$ cat src/rtl/rot_right_rr_arb.sv
// rot_right_rr_arb
//   Registered round-robin arbiter with packet-level locking, placed in front
//   of a router output's switch allocator. The request vector is rotated right
//   by the priority pointer. A fixed-priority pick then takes the lowest set
//   bit, and the winner is mapped back to an absolute port index. Once a port
//   is granted, it keeps the grant until it drops its request bit.
//
// Ports
//   clk          single clock, rising edge
//   rst          asynchronous, active-high reset
//   request      per-port request, held high by the owner for the whole packet
//   grant        registered one-hot grant (or all zeros)
//   grant_valid  high when any grant bit is set
//   grant_id     binary index of the granted port (0 when grant_valid=0)
//
// Build option
//   RR_X_IN_FAST_REARB_EN  when defined, the release cycle immediately
//                          re-arbitrates among the remaining requesters, so no
//                          zero-grant bubble appears between packets.
//
// state   | meaning
// --------+----------------------------------------------------------
// IDLE    | no owner; arbitrate over request each cycle
// GRANTED | grant_id owns the output until request[grant_id] drops

module rot_right_rr_arb #(
  parameter int IO_SIZE = 5,
  parameter int IO_w    = 3
) (
  input  logic               clk,
  input  logic               rst,
  input  logic [IO_SIZE-1:0] request,
  output logic [IO_SIZE-1:0] grant,
  output logic               grant_valid,
  output logic [IO_w-1:0]    grant_id
);

  typedef enum logic {IDLE, GRANTED} state_t;

  localparam logic [IO_w:0] SIZE_W = (IO_w+1)'(IO_SIZE);

  state_t             state, state_nxt;
  logic [IO_w-1:0]    pointer, pointer_nxt;
  logic [IO_SIZE-1:0] grant_nxt;
  logic               grant_valid_nxt;
  logic [IO_w-1:0]    grant_id_nxt;

  logic [IO_SIZE-1:0] arb_req;
  logic [IO_w-1:0]    arb_ptr;
  logic [IO_SIZE-1:0] rotated;
  logic               arb_found;
  logic [IO_w-1:0]    arb_k;
  logic [IO_w-1:0]    arb_winner;
  logic [IO_w-1:0]    ptr_inc;
  logic               owner_held;

  // Pointer value after the current owner releases.
  assign ptr_inc    = (grant_id == IO_w'(IO_SIZE-1)) ? '0 : grant_id + 1'b1;
  assign owner_held = request[grant_id];

  // Arbiter inputs. In the fast build, the release cycle arbitrates with the
  // releasing port masked off, and with the pointer it is about to take.
  always_comb begin
    arb_req = request;
    arb_ptr = pointer;
`ifdef RR_X_IN_FAST_REARB_EN
    if (state == GRANTED) begin
      arb_req = request & ~grant;
      arb_ptr = ptr_inc;
    end
`endif
  end

  // Rotate right by arb_ptr. The indices wrap with compare-subtract, so any
  // IO_SIZE works, not only powers of two.
  always_comb begin
    logic [IO_w:0] idx;
    idx     = '0;
    rotated = '0;
    for (int i = 0; i < IO_SIZE; i++) begin
      idx = {1'b0, arb_ptr} + (IO_w+1)'(i);
      if (idx >= SIZE_W) idx = idx - SIZE_W;
      rotated[i] = arb_req[idx[IO_w-1:0]];
    end
  end

  always_comb begin
    arb_found = 1'b0;
    arb_k     = '0;
    for (int i = 0; i < IO_SIZE; i++) begin
      if (!arb_found && rotated[i]) begin
        arb_found = 1'b1;
        arb_k     = IO_w'(i);
      end
    end
  end

  // Map the rotated index back to an absolute port.
  always_comb begin
    logic [IO_w:0] sum;
    sum = {1'b0, arb_ptr} + {1'b0, arb_k};
    if (sum >= SIZE_W) sum = sum - SIZE_W;
    arb_winner = sum[IO_w-1:0];
  end

  always_ff @(posedge clk or posedge rst) begin
    if (rst) begin
      state       <= IDLE;
      pointer     <= '0;
      grant       <= '0;
      grant_valid <= 1'b0;
      grant_id    <= '0;
    end else begin
      state       <= state_nxt;
      pointer     <= pointer_nxt;
      grant       <= grant_nxt;
      grant_valid <= grant_valid_nxt;
      grant_id    <= grant_id_nxt;
    end
  end

  always_comb begin
    state_nxt       = state;
    pointer_nxt     = pointer;
    grant_nxt       = grant;
    grant_valid_nxt = grant_valid;
    grant_id_nxt    = grant_id;
    case (state)
      IDLE: begin
        if (arb_found) begin
          grant_nxt       = IO_SIZE'(1) << arb_winner;
          grant_valid_nxt = 1'b1;
          grant_id_nxt    = arb_winner;
          state_nxt       = GRANTED;
        end else begin
          grant_nxt       = '0;
          grant_valid_nxt = 1'b0;
          grant_id_nxt    = '0;
        end
      end
      GRANTED: begin
        if (!owner_held) begin
          pointer_nxt     = ptr_inc;
          grant_nxt       = '0;
          grant_valid_nxt = 1'b0;
          grant_id_nxt    = '0;
          state_nxt       = IDLE;
`ifdef RR_X_IN_FAST_REARB_EN
          if (arb_found) begin
            grant_nxt       = IO_SIZE'(1) << arb_winner;
            grant_valid_nxt = 1'b1;
            grant_id_nxt    = arb_winner;
            state_nxt       = GRANTED;
          end
`endif
        end
      end
      default: state_nxt = IDLE;
    endcase
  end

endmodule

$ cat config.mk
export PLATFORM = asap7
export DESIGN_NAME = rot_right_rr_arb
export DESIGN_NICKNAME = d
export VERILOG_FILES = /design/src/rtl/rot_right_rr_arb.sv
export SDC_FILE = /design/constraint.sdc
export NUM_CORES = 1
export LEC_CHECK = 0
export ABC_CLOCK_PERIOD_IN_PS = 350
export CAP_MARGIN = 20
export CORE_AREA = 2 2 8.6 8.8
export CORNER = BC
export DETAILED_ROUTE_END_ITERATION = 8
export DIE_AREA = 0 0 10.6 10.8
export DONT_BUFFER_PORTS = 1
export PLACE_DENSITY = 0.75
export SYNTH_ARGS = -nofsm -noshare
export SYNTH_HDL_FRONTEND = slang
export SYNTH_SLANG_ARGS = --single-unit
$ cat constraint.sdc
# times in ps, capacitances in fF
create_clock -name clk -period 350 [get_ports clk]
set_input_delay 17.5 -clock clk [delete_from_list [all_inputs] [get_ports clk]]
set_output_delay 17.5 -clock clk [all_outputs]
set_load 0.5 [all_outputs]
After elaboration in Yosys (flattened, before gate mapping)
Index checks and enable logic that the tools add are counted.
{"block": "totals", "regBits": 13, "input_bits": 7, "output_inout_bits": 9, "elab_cells": 82}
{"block": "classes", "addsub": 12, "n_lt_le_gt_ge": 12, "n_eq_ne": 2, "shift": 1, "n_mux": 39, "bitwise_logic": 2, "n_reduce_logical": 9}
{"op": "3-bit two-way mux", "count": 12}
{"op": "3-bit by 4-bit < comparator with 1-bit output, second input constant", "count": 6}
{"op": "4-bit by 3-bit greater-or-equal comparator with 1-bit output, second input constant", "count": 5}
{"op": "1-bit binary-select mux with 3-bit select", "count": 6}
{"op": "3-bit subtractor, second input constant", "count": 6}
{"op": "1-bit two-way mux", "count": 15}
{"op": "5-bit two-way mux", "count": 2}
{"op": "5-bit case mux with 2 select lines", "count": 1}
{"op": "3-bit by 2-bit adder with 4-bit output, second input constant", "count": 2}
{"op": "3-bit case mux with 2 select lines", "count": 1}
{"op": "1-bit by 3-bit << shifter with 5-bit output, first input constant", "count": 1}
{"op": "3-bit by 1-bit adder with 4-bit output, second input constant", "count": 1}
{"op": "3-bit by 3-bit adder with 4-bit output", "count": 1}
{"op": "3-bit by 3-bit adder with 4-bit output, second input constant", "count": 1}
{"op": "1-bit logical AND", "count": 4}
{"op": "1-bit logical NOT", "count": 4}
{"op": "1-bit case mux with 2 select lines", "count": 2}
{"op": "3-bit by 1-bit adder with 3-bit output, second input constant", "count": 1}
{"op": "3-bit equality test, second input constant", "count": 1}
{"op": "3-bit greater-or-equal comparator, second input constant", "count": 1}
{"op": "2-bit inequality test, second input constant", "count": 1}
{"op": "1-bit inverter", "count": 2}
{"op": "2-bit AND reduction", "count": 1}

Longest topological paths before layout
Gate-level depths: netlist (run 1).
{"block": "depth", "word_depth": 23, "depth_mapped": 16, "ltp_nobuf": 13}

Worst setup path before layout (run 1)
No wires, ideal clock.
{"block": "synth_path", "kind": "register -> register", "start": "register pointer[1], in the netlist arb_ptr[1]", "end": "register grant[2]", "setup_time_ps": 14.9, "t_arrival_ps": 360.2, "required_time_ps": 335.1, "setup_slack_ps": -25.1, "path_stages_with_launch": 15, "path_buffers": 1, "synth_period_minus_slack_ps": 375.1, "cell_sequence": "DFFASRHQNx1 BUFx3 NOR2x1 AO32x1 AO21x1 OA21x2 NOR2x1 OAI21x1 FAx1 INVx1 FAx1 NOR2x1 AND2x2 AND4x1 AO221x1"}
{"block": "synth_via", "elab_chain_len": 23, "elab_cells_between_ends": 53, "cone_classes": "add/sub: 11; order compare: 6; shift: 1; mux: 27; reduce/logical: 8"}
{"item": "from (decl)", "line_no": "43", "source": "logic [IO_w-1:0] pointer, pointer_nxt;"}
{"item": "from (signal assigned)", "line_no": "115", "source": "pointer <= pointer_nxt;"}
{"item": "parallel branches: the longest is 21 deep, another holds 3-bit by 1-bit adder with 4-bit output"}
{"item": "5-bit two-way mux *", "line_no": "130", "source": "if (arb_found) begin"}
{"item": "5-bit case mux with 2 select lines *", "line_no": "128", "source": "case (state)"}
{"item": "to (signal assigned)", "line_no": "116", "source": "grant <= grant_nxt;"}
{"item": "to (decl)", "line_no": "33", "source": "output logic [IO_SIZE-1:0] grant,"}
Every way passes the cells marked *. The select of a mux whose other input is x is not followed.
A chain may end at the register's enable or synchronous reset.

Final worst setup path (run 1)
{"block": "layout_path", "start": "register pointer[0], in the netlist arb_ptr[0]", "end": "register grant[2]"}
Same word-level chain as after synthesis.

==> results of run 1 <==
[final timing paths]
path / endpoint / slack, ps
worst min-delay path: grant[0] / 1
worst max register to register: grant[2] / 2
worst max-delay path: grant[2] / 2
max in group asynchronous: arb_ptr[1] / 335
worst min register to register: grant[0] / 48
min in group clk: arb_ptr[0] / 22
[final cells by class]
| class | instances | area share, % |
|---|---|---|
| tap | 48 | 6.26 |
| clock buffer | 4 | 1.76 |
| inverter | 22 | 4.63 |
| timing repair buffer | 22 | 9.78 |
| sequential | 12 | 20.4 |
| tie | 12 | 2.35 |
| multi-input combinational | 113 | 54.9 |
[cells by family after synthesis]
group	after synthesis
compound gates	51
xor+xnor	4
fa+ha+maj	2
buf+inv	33
flops	12
other cells	1
simple gates	56
[sequential cells by signal, summed over array words and instances, names as in the netlist]
name,count
grant_valid,1
grant,5
state,1
arb_ptr,3
grant_id,2
[through the flow]
step / instance area, sq um / instances
after global placement: 21.5 / 225
after CTS: 22.2 / 232
after detailed placement: 21.5 / 225
after global routing: 22.4 / 233
final: 22.4 / 233
after floorplan: 19.4 / 170
[critical path: stages (launching register included)]
cell and delay (ps):
DFFASRHQNx1 47, BUFx2 22, AND2x2 16, AO32x1 21
AO21x1 19, OA21x2 21, NOR2x1 12, OAI21x1 12
FAx1 17, INVx1 12, FAx1 50, BUFx3 19
NOR2x1 10, AND2x2 17, AND4x1 22, AO221x1 15
[timing repair]
| action | CTS | global route |
|---|---|---|
| gates resized for setup | 0 | 1 |
| cloned | 1 | 0 |
| hold buffers | 1 | 0 |
| setup endpoints to repair | 3 | 5 |
| pin swaps | 8 | 5 |
| setup buffers | 1 | 1 |
| endpoints found under the hold margin | 12 | 0 |
[cell usage after synthesis, drive strengths merged]
| cell type | count | area (sq um) |
|---|---|---|
| DFFASRHQN | 12 | 4.55 |
| TIEHI | 1 | 0.0437 |
| OR5 | 1 | 0.131 |
| OR3 | 4 | 0.350 |
| OA21 | 5 | 0.510 |
| XNOR2 | 1 | 0.160 |
| AO221 | 5 | 0.729 |
| OA22 | 1 | 0.146 |
| OAI21 | 6 | 0.700 |
| AND4 | 4 | 0.408 |
| AOI21 | 1 | 0.117 |
| AND3 | 5 | 0.437 |
| OA211 | 8 | 0.933 |
| AO222 | 1 | 0.175 |
| AO21 | 15 | 1.31 |
| AO211 | 1 | 0.233 |
| AND2 | 14 | 1.40 |
| OA33 | 1 | 0.146 |
| XOR2 | 3 | 0.481 |
| NAND2 | 15 | 1.31 |
| NOR2 | 11 | 0.962 |
| OA222 | 1 | 0.175 |
| BUF | 11 | 0.991 |
| FA | 2 | 0.408 |
| OA31 | 1 | 0.219 |
| AO32 | 5 | 0.583 |
| OR2 | 2 | 0.175 |
| INV | 22 | 1.01 |
[routing by layer]
| layer | vias to the layer above | routed length [um] |
|---|---|---|
| M5 | 0 | 20 |
| M7 | - | 0 |
| M6 | 0 | 0 |
| M1 | 589 | - |
| M2 | 824 | 129 |
| M4 | 15 | 33 |
| M3 | 92 | 222 |
==> key figures, run 1 <==
Placement
  – IO buf count: 0
  – Setup slack after placement: -5.66 ps
  – Post-DP HPWL: 328 um
  – Routability cong.: 0.552

Finish
  – Commonest non-fill, non-tap cell in the layout: INVx1
  – # diodes: 0
  – Post-layout util: 52.8%
  – Most frequent cells in the layout: 19 x INVx1, 15 x NAND2x1, 15 x AO21x1, 15 x BUFx3
  – Multi-input gate area: 12.3 sq um
  – Area growth, synth to finish: 18.9%
  – Final nets: 195
  – Fraction of layout cells with a size suffix above 1: 37.8%
  – Sequential cell area: 4.55 sq um
  – Fill cells: 222

Logic synthesis
  – Yosys cell types: 32
  – Seq cells post-synth: 12
  – Mapped Cells: 159
  – Area share of fa/ha/maj cells after synthesis: 2.17%
  – Post-synthesis sequential area ratio: 24.2%
  – Yosys warning count: 1
  – Xor/xnor cell area share of the yosys netlist: 3.41%
  – Simple-gate share of the synthesized area: 27.5%
  – Synth Cell Area: 18.8 sq um
  – Compound-Gate Fraction of Synth Area: 31.8%
  – Syn Area/Cell: 0.118 sq um
  – Largest family of logic cells by synthesized area: compound AO/OA/AOI/OAI gates

GRT
  – Grt total ovfl: 0
  – First-pass GRT wire length: 672 um
  – Vias in the first global route: 1503
  – Largest net degree at the start of global routing: 13
  – M3 usage: 10.3%
  – M2 usage: 8.44%
  – Most Crowded Layer GR: M3
  – Overall routing resource usage: 4.43%
  – M4 usage: 0.849%

STA
  – Setup TNS: 0 ps
  – Fin crit period: 348 ps
  – Achievable Freq: 2.87 GHz
  – Tcrit/Tclk final: 99.4%
  – Slew margin rel.: 77.5%
  – RSZ-0062 raised after global routing: yes
  – Final Hold Viols: 0
  – Min Hold Slack: 1.23 ps
  – Final setup margin: 1.98 ps
  – Slew Viols, Final: 0
  – Worst Skew: 1.72 ps
  – Final setup fails: 0
  – Worst Max-Slew Pin Slew: 71.9 ps

Worst setup path
  – R2R depth: 15
  – Nature of the critical path endpoint: flip-flop
  – Crit path kind: reg2reg
  – Crit path from: arb_ptr[0]
  – Critical register-to-register path startpoint: arb_ptr[0]
  – Worst EP arrival: 365 ps
  – Worst Path Required: 367 ps
  – Worst setup SP type: flip-flop
  – Crit Path Max Fanout: 5

Route
  – Vias per inst: 6.52
  – Post-route DRC: 0
  – Post-Route WL: 406 um
  – DR vias: 1520
  – Iteration-0 DRC count of the detailed router: 28
  – ANT nets after route: 0
  – Initial DRT Pass Iterations: 2
  – DR WL/cell: 1.74 um

Floorplan
  – Core Region: 42.3 sq um
  – Initial core utilization: 44.4%
  – Die height: 10.8 um
  – Boundary pin count: 16
  – Cell Rows: 24
  – Die width: 10.6 um
  – Die ar.: 114 sq um

Min path
  – HP Class: in2async

Clock tree
  – CTS Root Cell: BUFx2
  – Clock transition at path regs: 16 ps
  – Max Root-Sink Buffers: 2
  – TritonCTS buffer count: 3
  – H-tree depth: 1
  – CTS tree: done
  – Clock Latency Late Sink: 30 ps
  – Clock sinks: 12

Flow run
  – Max-Cap Viols: 0

Status
  – Status: completed
Power of run 1 is left out: the tool's default activity adds up to more than one toggle a clock period on the data nets, which glitch-free logic cannot reach.
==> run 2: changes to the inputs <==
CELL_PAD_IN_SITES_DETAIL_PLACEMENT = 0   (was unset)
CELL_PAD_IN_SITES_GLOBAL_PLACEMENT = 1   (was unset)
CORE_AREA = 2 2 8.7 8.9   (was 2 2 8.6 8.8)
DIE_AREA = 0 0 10.7 10.9   (was 0 0 10.6 10.8)
HOLD_SLACK_MARGIN = 2.0   (was unset)
PLACE_DENSITY = 0.87   (was 0.75)
==> key figures, run 2 (synthesis results as in run 1) <==
Route
  – Iteration-0 DRC count of the detailed router: 42 (+50%)
  – ANT nets after route: 0 (unchanged)
  – DR WL/cell: 1.64 um (-5.7%)
  – Vias per inst: 6.43 (-1.4%)
  – Post-Route WL: 391 um (-3.7%)
  – Post-route DRC: 0 (unchanged)
  – DR vias: 1531 (+0.72%)
  – Initial DRT Pass Iterations: 3 (+1)

STA
  – Final setup margin: 3.33 ps (+1.35 ps)
  – Worst Skew: 1.75 ps (+0.0270 ps)
  – Final setup fails: 0 (unchanged)
  – Worst Max-Slew Pin Slew: 57.4 ps (-14.5 ps)
  – Slew margin rel.: 82.1% (+4.5 points)
  – Final Hold Viols: 0 (unchanged)
  – Slew Viols, Final: 0 (unchanged)
  – RSZ-0062 raised after global routing: yes
  – Achievable Freq: 2.88 GHz (+0.39%)
  – Fin crit period: 347 ps (-1.35 ps)
  – Tcrit/Tclk final: 99.0% (-0.38 points)

Worst setup path
  – Worst EP arrival: 363 ps (-2 ps)
  – Worst Path Required: 366 ps (about the same)
  – Crit path kind: reg2reg
  – Critical register-to-register path startpoint: arb_ptr[0]
  – Crit path from: arb_ptr[0]
  – Worst setup SP type: flip-flop
  – Nature of the critical path endpoint: flip-flop
  – Crit Path Max Fanout: 9 (+4)

Finish
  – # diodes: 0 (unchanged)
  – Fill cells: 239 (+7.7%)
  – Sequential cell area: 4.55 sq um (unchanged)
  – Multi-input gate area: 12.4 sq um (+0.95%)
  – Final nets: 200 (+2.6%)
  – Max reg flops: 5 (unchanged)
  – Commonest non-fill, non-tap cell in the layout: BUFx3
  – Fraction of layout cells with a size suffix above 1: 40.0% (+2.2 points)
  – Largest Register: grant
  – Area growth, synth to finish: 21.1%
  – Most frequent cells in the layout: 20 x BUFx3, 19 x INVx1, 15 x NAND2x1, 15 x AO21x1

Min path
  – HP Class: in2async

Placement
  – Routability cong.: 0.567 (+2.6%)
  – Post-DP HPWL: 313 um (-4.5%)
  – Setup slack after placement: -8.38 ps (-2.73 ps)
  – IO buf count: 0 (unchanged)

Flow run
  – Max-Cap Viols: 0 (unchanged)

Clock tree
  – Clock sinks: 12 (unchanged)
  – TritonCTS buffer count: 3 (unchanged)
  – Clock Latency Late Sink: 30 ps (about the same)
  – H-tree depth: 1 (unchanged)
  – CTS tree: done
  – CTS Root Cell: BUFx2
  – Clock transition at path regs: 16 ps (about the same)
  – Max Root-Sink Buffers: 2 (unchanged)

Floorplan
  – Die ar.: 117 sq um (+1.9%)
  – Die width: 10.7 um (+0.94%)
  – Cell Rows: 24 (unchanged)
  – Boundary pin count: 16 (unchanged)
  – Initial core utilization: 43.7% (-0.72 points)
  – Core Region: 43.0 sq um (+1.7%)
  – Die height: 10.9 um (+0.93%)

GRT
  – Vias in the first global route: 1438 (-4.3%)
  – Largest net degree at the start of global routing: 15 (+2)
  – Grt total ovfl: 0 (unchanged)
  – Overall routing resource usage: 4.04% (-0.39 points)
  – First-pass GRT wire length: 646 um (-3.9%)

Status
  – Status: completed
run 2: changes by cell type in the layout (fill, tap and decap cells not counted), sizes merged:
cell | before | now
BUF | 26 | 31
run 2: final timing paths:
| kind | cells past startpoint | slack [ps] | end |
|---|---|---|---|
| worst max-delay path | 15 | 3 | grant[2] |
| min in group clk | 4 | 22 | arb_ptr[0] |
| worst min-delay path | 4 | 14 | grant[4] |
| worst max register to register | 15 | 3 | grant[2] |
| worst min register to register | 2 | 48 | grant[0] |
| max in group asynchronous | 5 | 296 | grant_id[0] |
run 2: cell type report:
cell class / count / share of cell area (%)
inverters: 22 / 4.55
repair buffers: 27 / 10.9
multi-input cells: 113 / 54.4
tie cells: 12 / 2.31
clock buffers: 4 / 1.73
flip-flops and latches: 12 / 20.0
well taps: 48 / 6.15
run 2: critical path: stages, from the launching register on:
cell	delay [ps]
DFFASRHQNx1	45
BUFx6f	20
AND2x4	15
AO21x1	18
AO32x1	23
OA222x2	23
AO21x1	18
NAND2x1	14
FAx1	17
INVx1	13
FAx1	41
BUFx3	23
NOR2x2	9
AND2x4	14
AND4x1	22
AO221x1	15
run 2: per-stage QoR:
| stage | hold slack, ps | util (%) | instance area [sq um] | cells | TNS (ps) |
|---|---|---|---|---|---|
| 6_report | 13.9 | 52.9 | 22.8 | 238 | 0 |
| 5_1_grt | 14.0 | 52.9 | 22.8 | 238 | -1.91 |
| 4_1_cts | 13.6 | 52.2 | 22.5 | 236 | 0 |
| 3_5_place_dp | 22.5 | 49.7 | 21.4 | 224 | -8.38 |
| 3_3_place_gp | 22.6 | 49.7 | 21.4 | 224 | -2.10 |
| 2_1_floorplan | 18.6 | - | 19.4 | 170 | -45.1 |
run 2: per-layer routing:
layer,wire (um),track usage (%),vias up
M5,14,1.22,0
M4,34,0.563,15
M1,-,-,599
M2,133,8.56,836
M6,0,0,0
M7,0,0,-
M3,209,8.90,81
run 2: timing repair:
| action | CTS | global route |
|---|---|---|
| pin swaps | 5 | 6 |
| hold buffers | 4 | 0 |
| setup buffers | 4 | 2 |
| resized for setup | 1 | 2 |
| hold endpoints to repair | 12 | 0 |
| setup endpoints to repair | 2 | 2 |
Power of run 2 is left out for the same reason.
==> run 3: changes to the inputs <==
PLACE_DENSITY = 0.85   (was 0.87)
==> key figures, run 3 (synthesis results as in run 1) <==
STA
  – Setup TNS: -2.41 ps (-2.41 ps)
  – RSZ-0062 raised after global routing: yes
  – Worst Max-Slew Pin Slew: 62.4 ps (+5.01 ps)
  – Final setup fails: 1 (+1)
  – Slew margin rel.: 80.5% (-1.6 points)
  – Worst Skew: 1.75 ps (+0.00635 ps)
  – Final setup margin: -2.41 ps (-5.74 ps)
  – Final Hold Viols: 0 (unchanged)
  – Achievable Freq: 2.84 GHz (-1.6%)
  – Tcrit/Tclk final: 101% (+1.6 points)
  – Slew Viols, Final: 0 (unchanged)
  – Fin crit period: 352 ps (+5.74 ps)

GRT
  – Largest net degree at the start of global routing: 13 (-2)
  – Grt total ovfl: 0 (unchanged)
  – Vias in the first global route: 1385 (-3.7%)
  – Overall routing resource usage: 4.31% (+0.27 points)
  – First-pass GRT wire length: 665 um (+2.9%)

Clock tree
  – CTS Root Cell: BUFx2
  – CTS tree: done
  – Clock sinks: 12 (unchanged)
  – H-tree depth: 1 (unchanged)
  – TritonCTS buffer count: 3 (unchanged)
  – Clock Latency Late Sink: 31 ps (about the same)
  – Max Root-Sink Buffers: 2 (unchanged)
  – Cts repair resizes: 0 (-1)
  – Clock transition at path regs: 18 ps (about the same)

Floorplan
  – Cell Rows: 24 (unchanged)
  – Die ar.: 117 sq um (unchanged)
  – Boundary pin count: 16 (unchanged)
  – Initial core utilization: 43.7% (unchanged)
  – Core Region: 43.0 sq um (unchanged)
  – Die width: 10.7 um (unchanged)
  – Die height: 10.9 um (unchanged)

Worst setup path
  – Crit-path max cell delay: 52 ps (+7 ps)
  – CP max stage cell: FAx1
  – Worst setup SP type: flip-flop
  – Worst EP arrival: 372 ps (+9 ps)
  – Crit path kind: reg2reg
  – Crit Path Max Fanout: 10 (+1)
  – Nature of the critical path endpoint: flip-flop
  – Worst Path Required: 369 ps (+3 ps)
  – Worst path cell trace: BUFx6f -> INVx4 -> AO21x1 -> AO32x1 -> OA222x2 -> AO21x1 -> NAND2x1 -> FAx1 -> INVx1 -> FAx1 -> BUFx3 -> NOR2x1 -> AND2x2 -> AND4x1 -> AO221x1
  – WP buf/inv: 4 (+1)
  – Cell family with most CP delay: compound AO/OA/AOI/OAI gates

Finish
  – Final Instance Count excl. Fillers: 244 (+2.5%)
  – Max reg flops: 5 (unchanged)
  – Final nets: 206 (+3.0%)
  – Commonest non-fill, non-tap cell in the layout: BUFx3
  – Fraction of layout cells with a size suffix above 1: 40.8% (+0.82 points)
  – Area growth, synth to finish: 23.7%
  – # diodes: 0 (unchanged)
  – Largest Register: grant
  – Most frequent cells in the layout: 25 x BUFx3, 19 x INVx1, 15 x NAND2x1, 15 x AO21x1
  – Final Instance Area: 23.2 sq um (+2.1%)

Route
  – Initial DRT Pass Iterations: 4 (+1)
  – Iteration-0 DRC count of the detailed router: 29 (-31%)
  – DR vias: 1582 (+3.3%)
  – DR WL/cell: 1.68 um (+2.5%)
  – ANT nets after route: 0 (unchanged)
  – Post-route DRC: 0 (unchanged)
  – Vias per inst: 6.48 (+0.79%)
  – Post-Route WL: 411 um (+5.1%)

Flow run
  – Max-Cap Viols: 0 (unchanged)

Min path
  – HP Class: in2async

Placement
  – Routability cong.: 0.524 (-7.7%)
  – Post-DP HPWL: 323 um (+3.2%)
  – Setup slack after placement: -0.612 ps (+7.77 ps)
  – IO buf count: 0 (unchanged)
  – Placed Area: 22.0 sq um (+2.7%)
  – Placed Instances: 230 (+2.7%)

Status
  – Status: finished, violations left
  – Failing checks: setup timing
-- run 3: cell count changes in the layout (fill, tap and decap cells not counted) --
cell	previous run	this run
BUFx6f	3	5
AND2x4	4	3
BUFx3	20	25
BUFx2	7	6
AND2x2	10	11
NOR2x2	2	0
NOR2x1	9	11
-- run 3: area by class of cell --
| type | instances | area [sq um] |
|---|---|---|
| inverters | 22 | 1.04 |
| tie cells | 12 | 0.525 |
| multi-input cells | 113 | 12.2 |
| repair buffers | 33 | 3.13 |
| fillers | 232 | 19.8 |
| flip-flops and latches | 12 | 4.55 |
| clock buffers | 4 | 0.394 |
| well taps | 48 | 1.40 |
-- run 3: per-stage QoR --
| stage | utilization (%) | hold slack (ps) |
|---|---|---|
| after floorplan | - | 18.6 |
| after global placement | 51.0 | 23.2 |
| after detailed placement | 51.0 | 23.6 |
| after CTS | 52.6 | 3.38 |
| after global routing | 54.0 | 2.46 |
| final | 54.0 | 2.43 |
-- run 3: metal layers --
metal,global-route usage (%),routed length (um),part of all wire (%)
M6,0,0,0
M7,0,0,0
M2,9.63,137,33
M5,0.695,10,2.4
M4,2.11,56,14
M3,8.44,207,50
-- run 3: worst reg2reg max path, stage by stage, from the launching register on --
cell and delay, ps:
DFFASRHQNx1 45, BUFx6f 20, INVx4 12, AO21x1 18, AO32x1 19, OA222x2 27
AO21x1 18, NAND2x1 11, FAx1 18, INVx1 14, FAx1 52, BUFx3 20
NOR2x1 12, AND2x2 19, AND4x1 22, AO221x1 15
-- run 3: final timing paths --
path | startpoint | depth (start not counted) | slack (ps) | to
worst max-delay path | arb_ptr[0] | 15 | -2 | grant[2]
worst min-delay path | rst | 3 | 2 | grant_id[0]
worst max register to register | arb_ptr[0] | 15 | -2 | grant[2]
worst min register to register | grant[0] | 2 | 48 | grant[0]
max in group asynchronous | rst | 4 | 307 | grant_valid
min in group clk | request[4] | 4 | 23 | arb_ptr[0]
-- run 3: what timing repair did --
item	in CTS	in global routing
hold endpoints to repair	12	0
pin swaps	1	2
endpoints found under the setup margin	1	2
hold buffers	3	0
setup buffers	1	6
Power of run 3 is left out for the same reason.
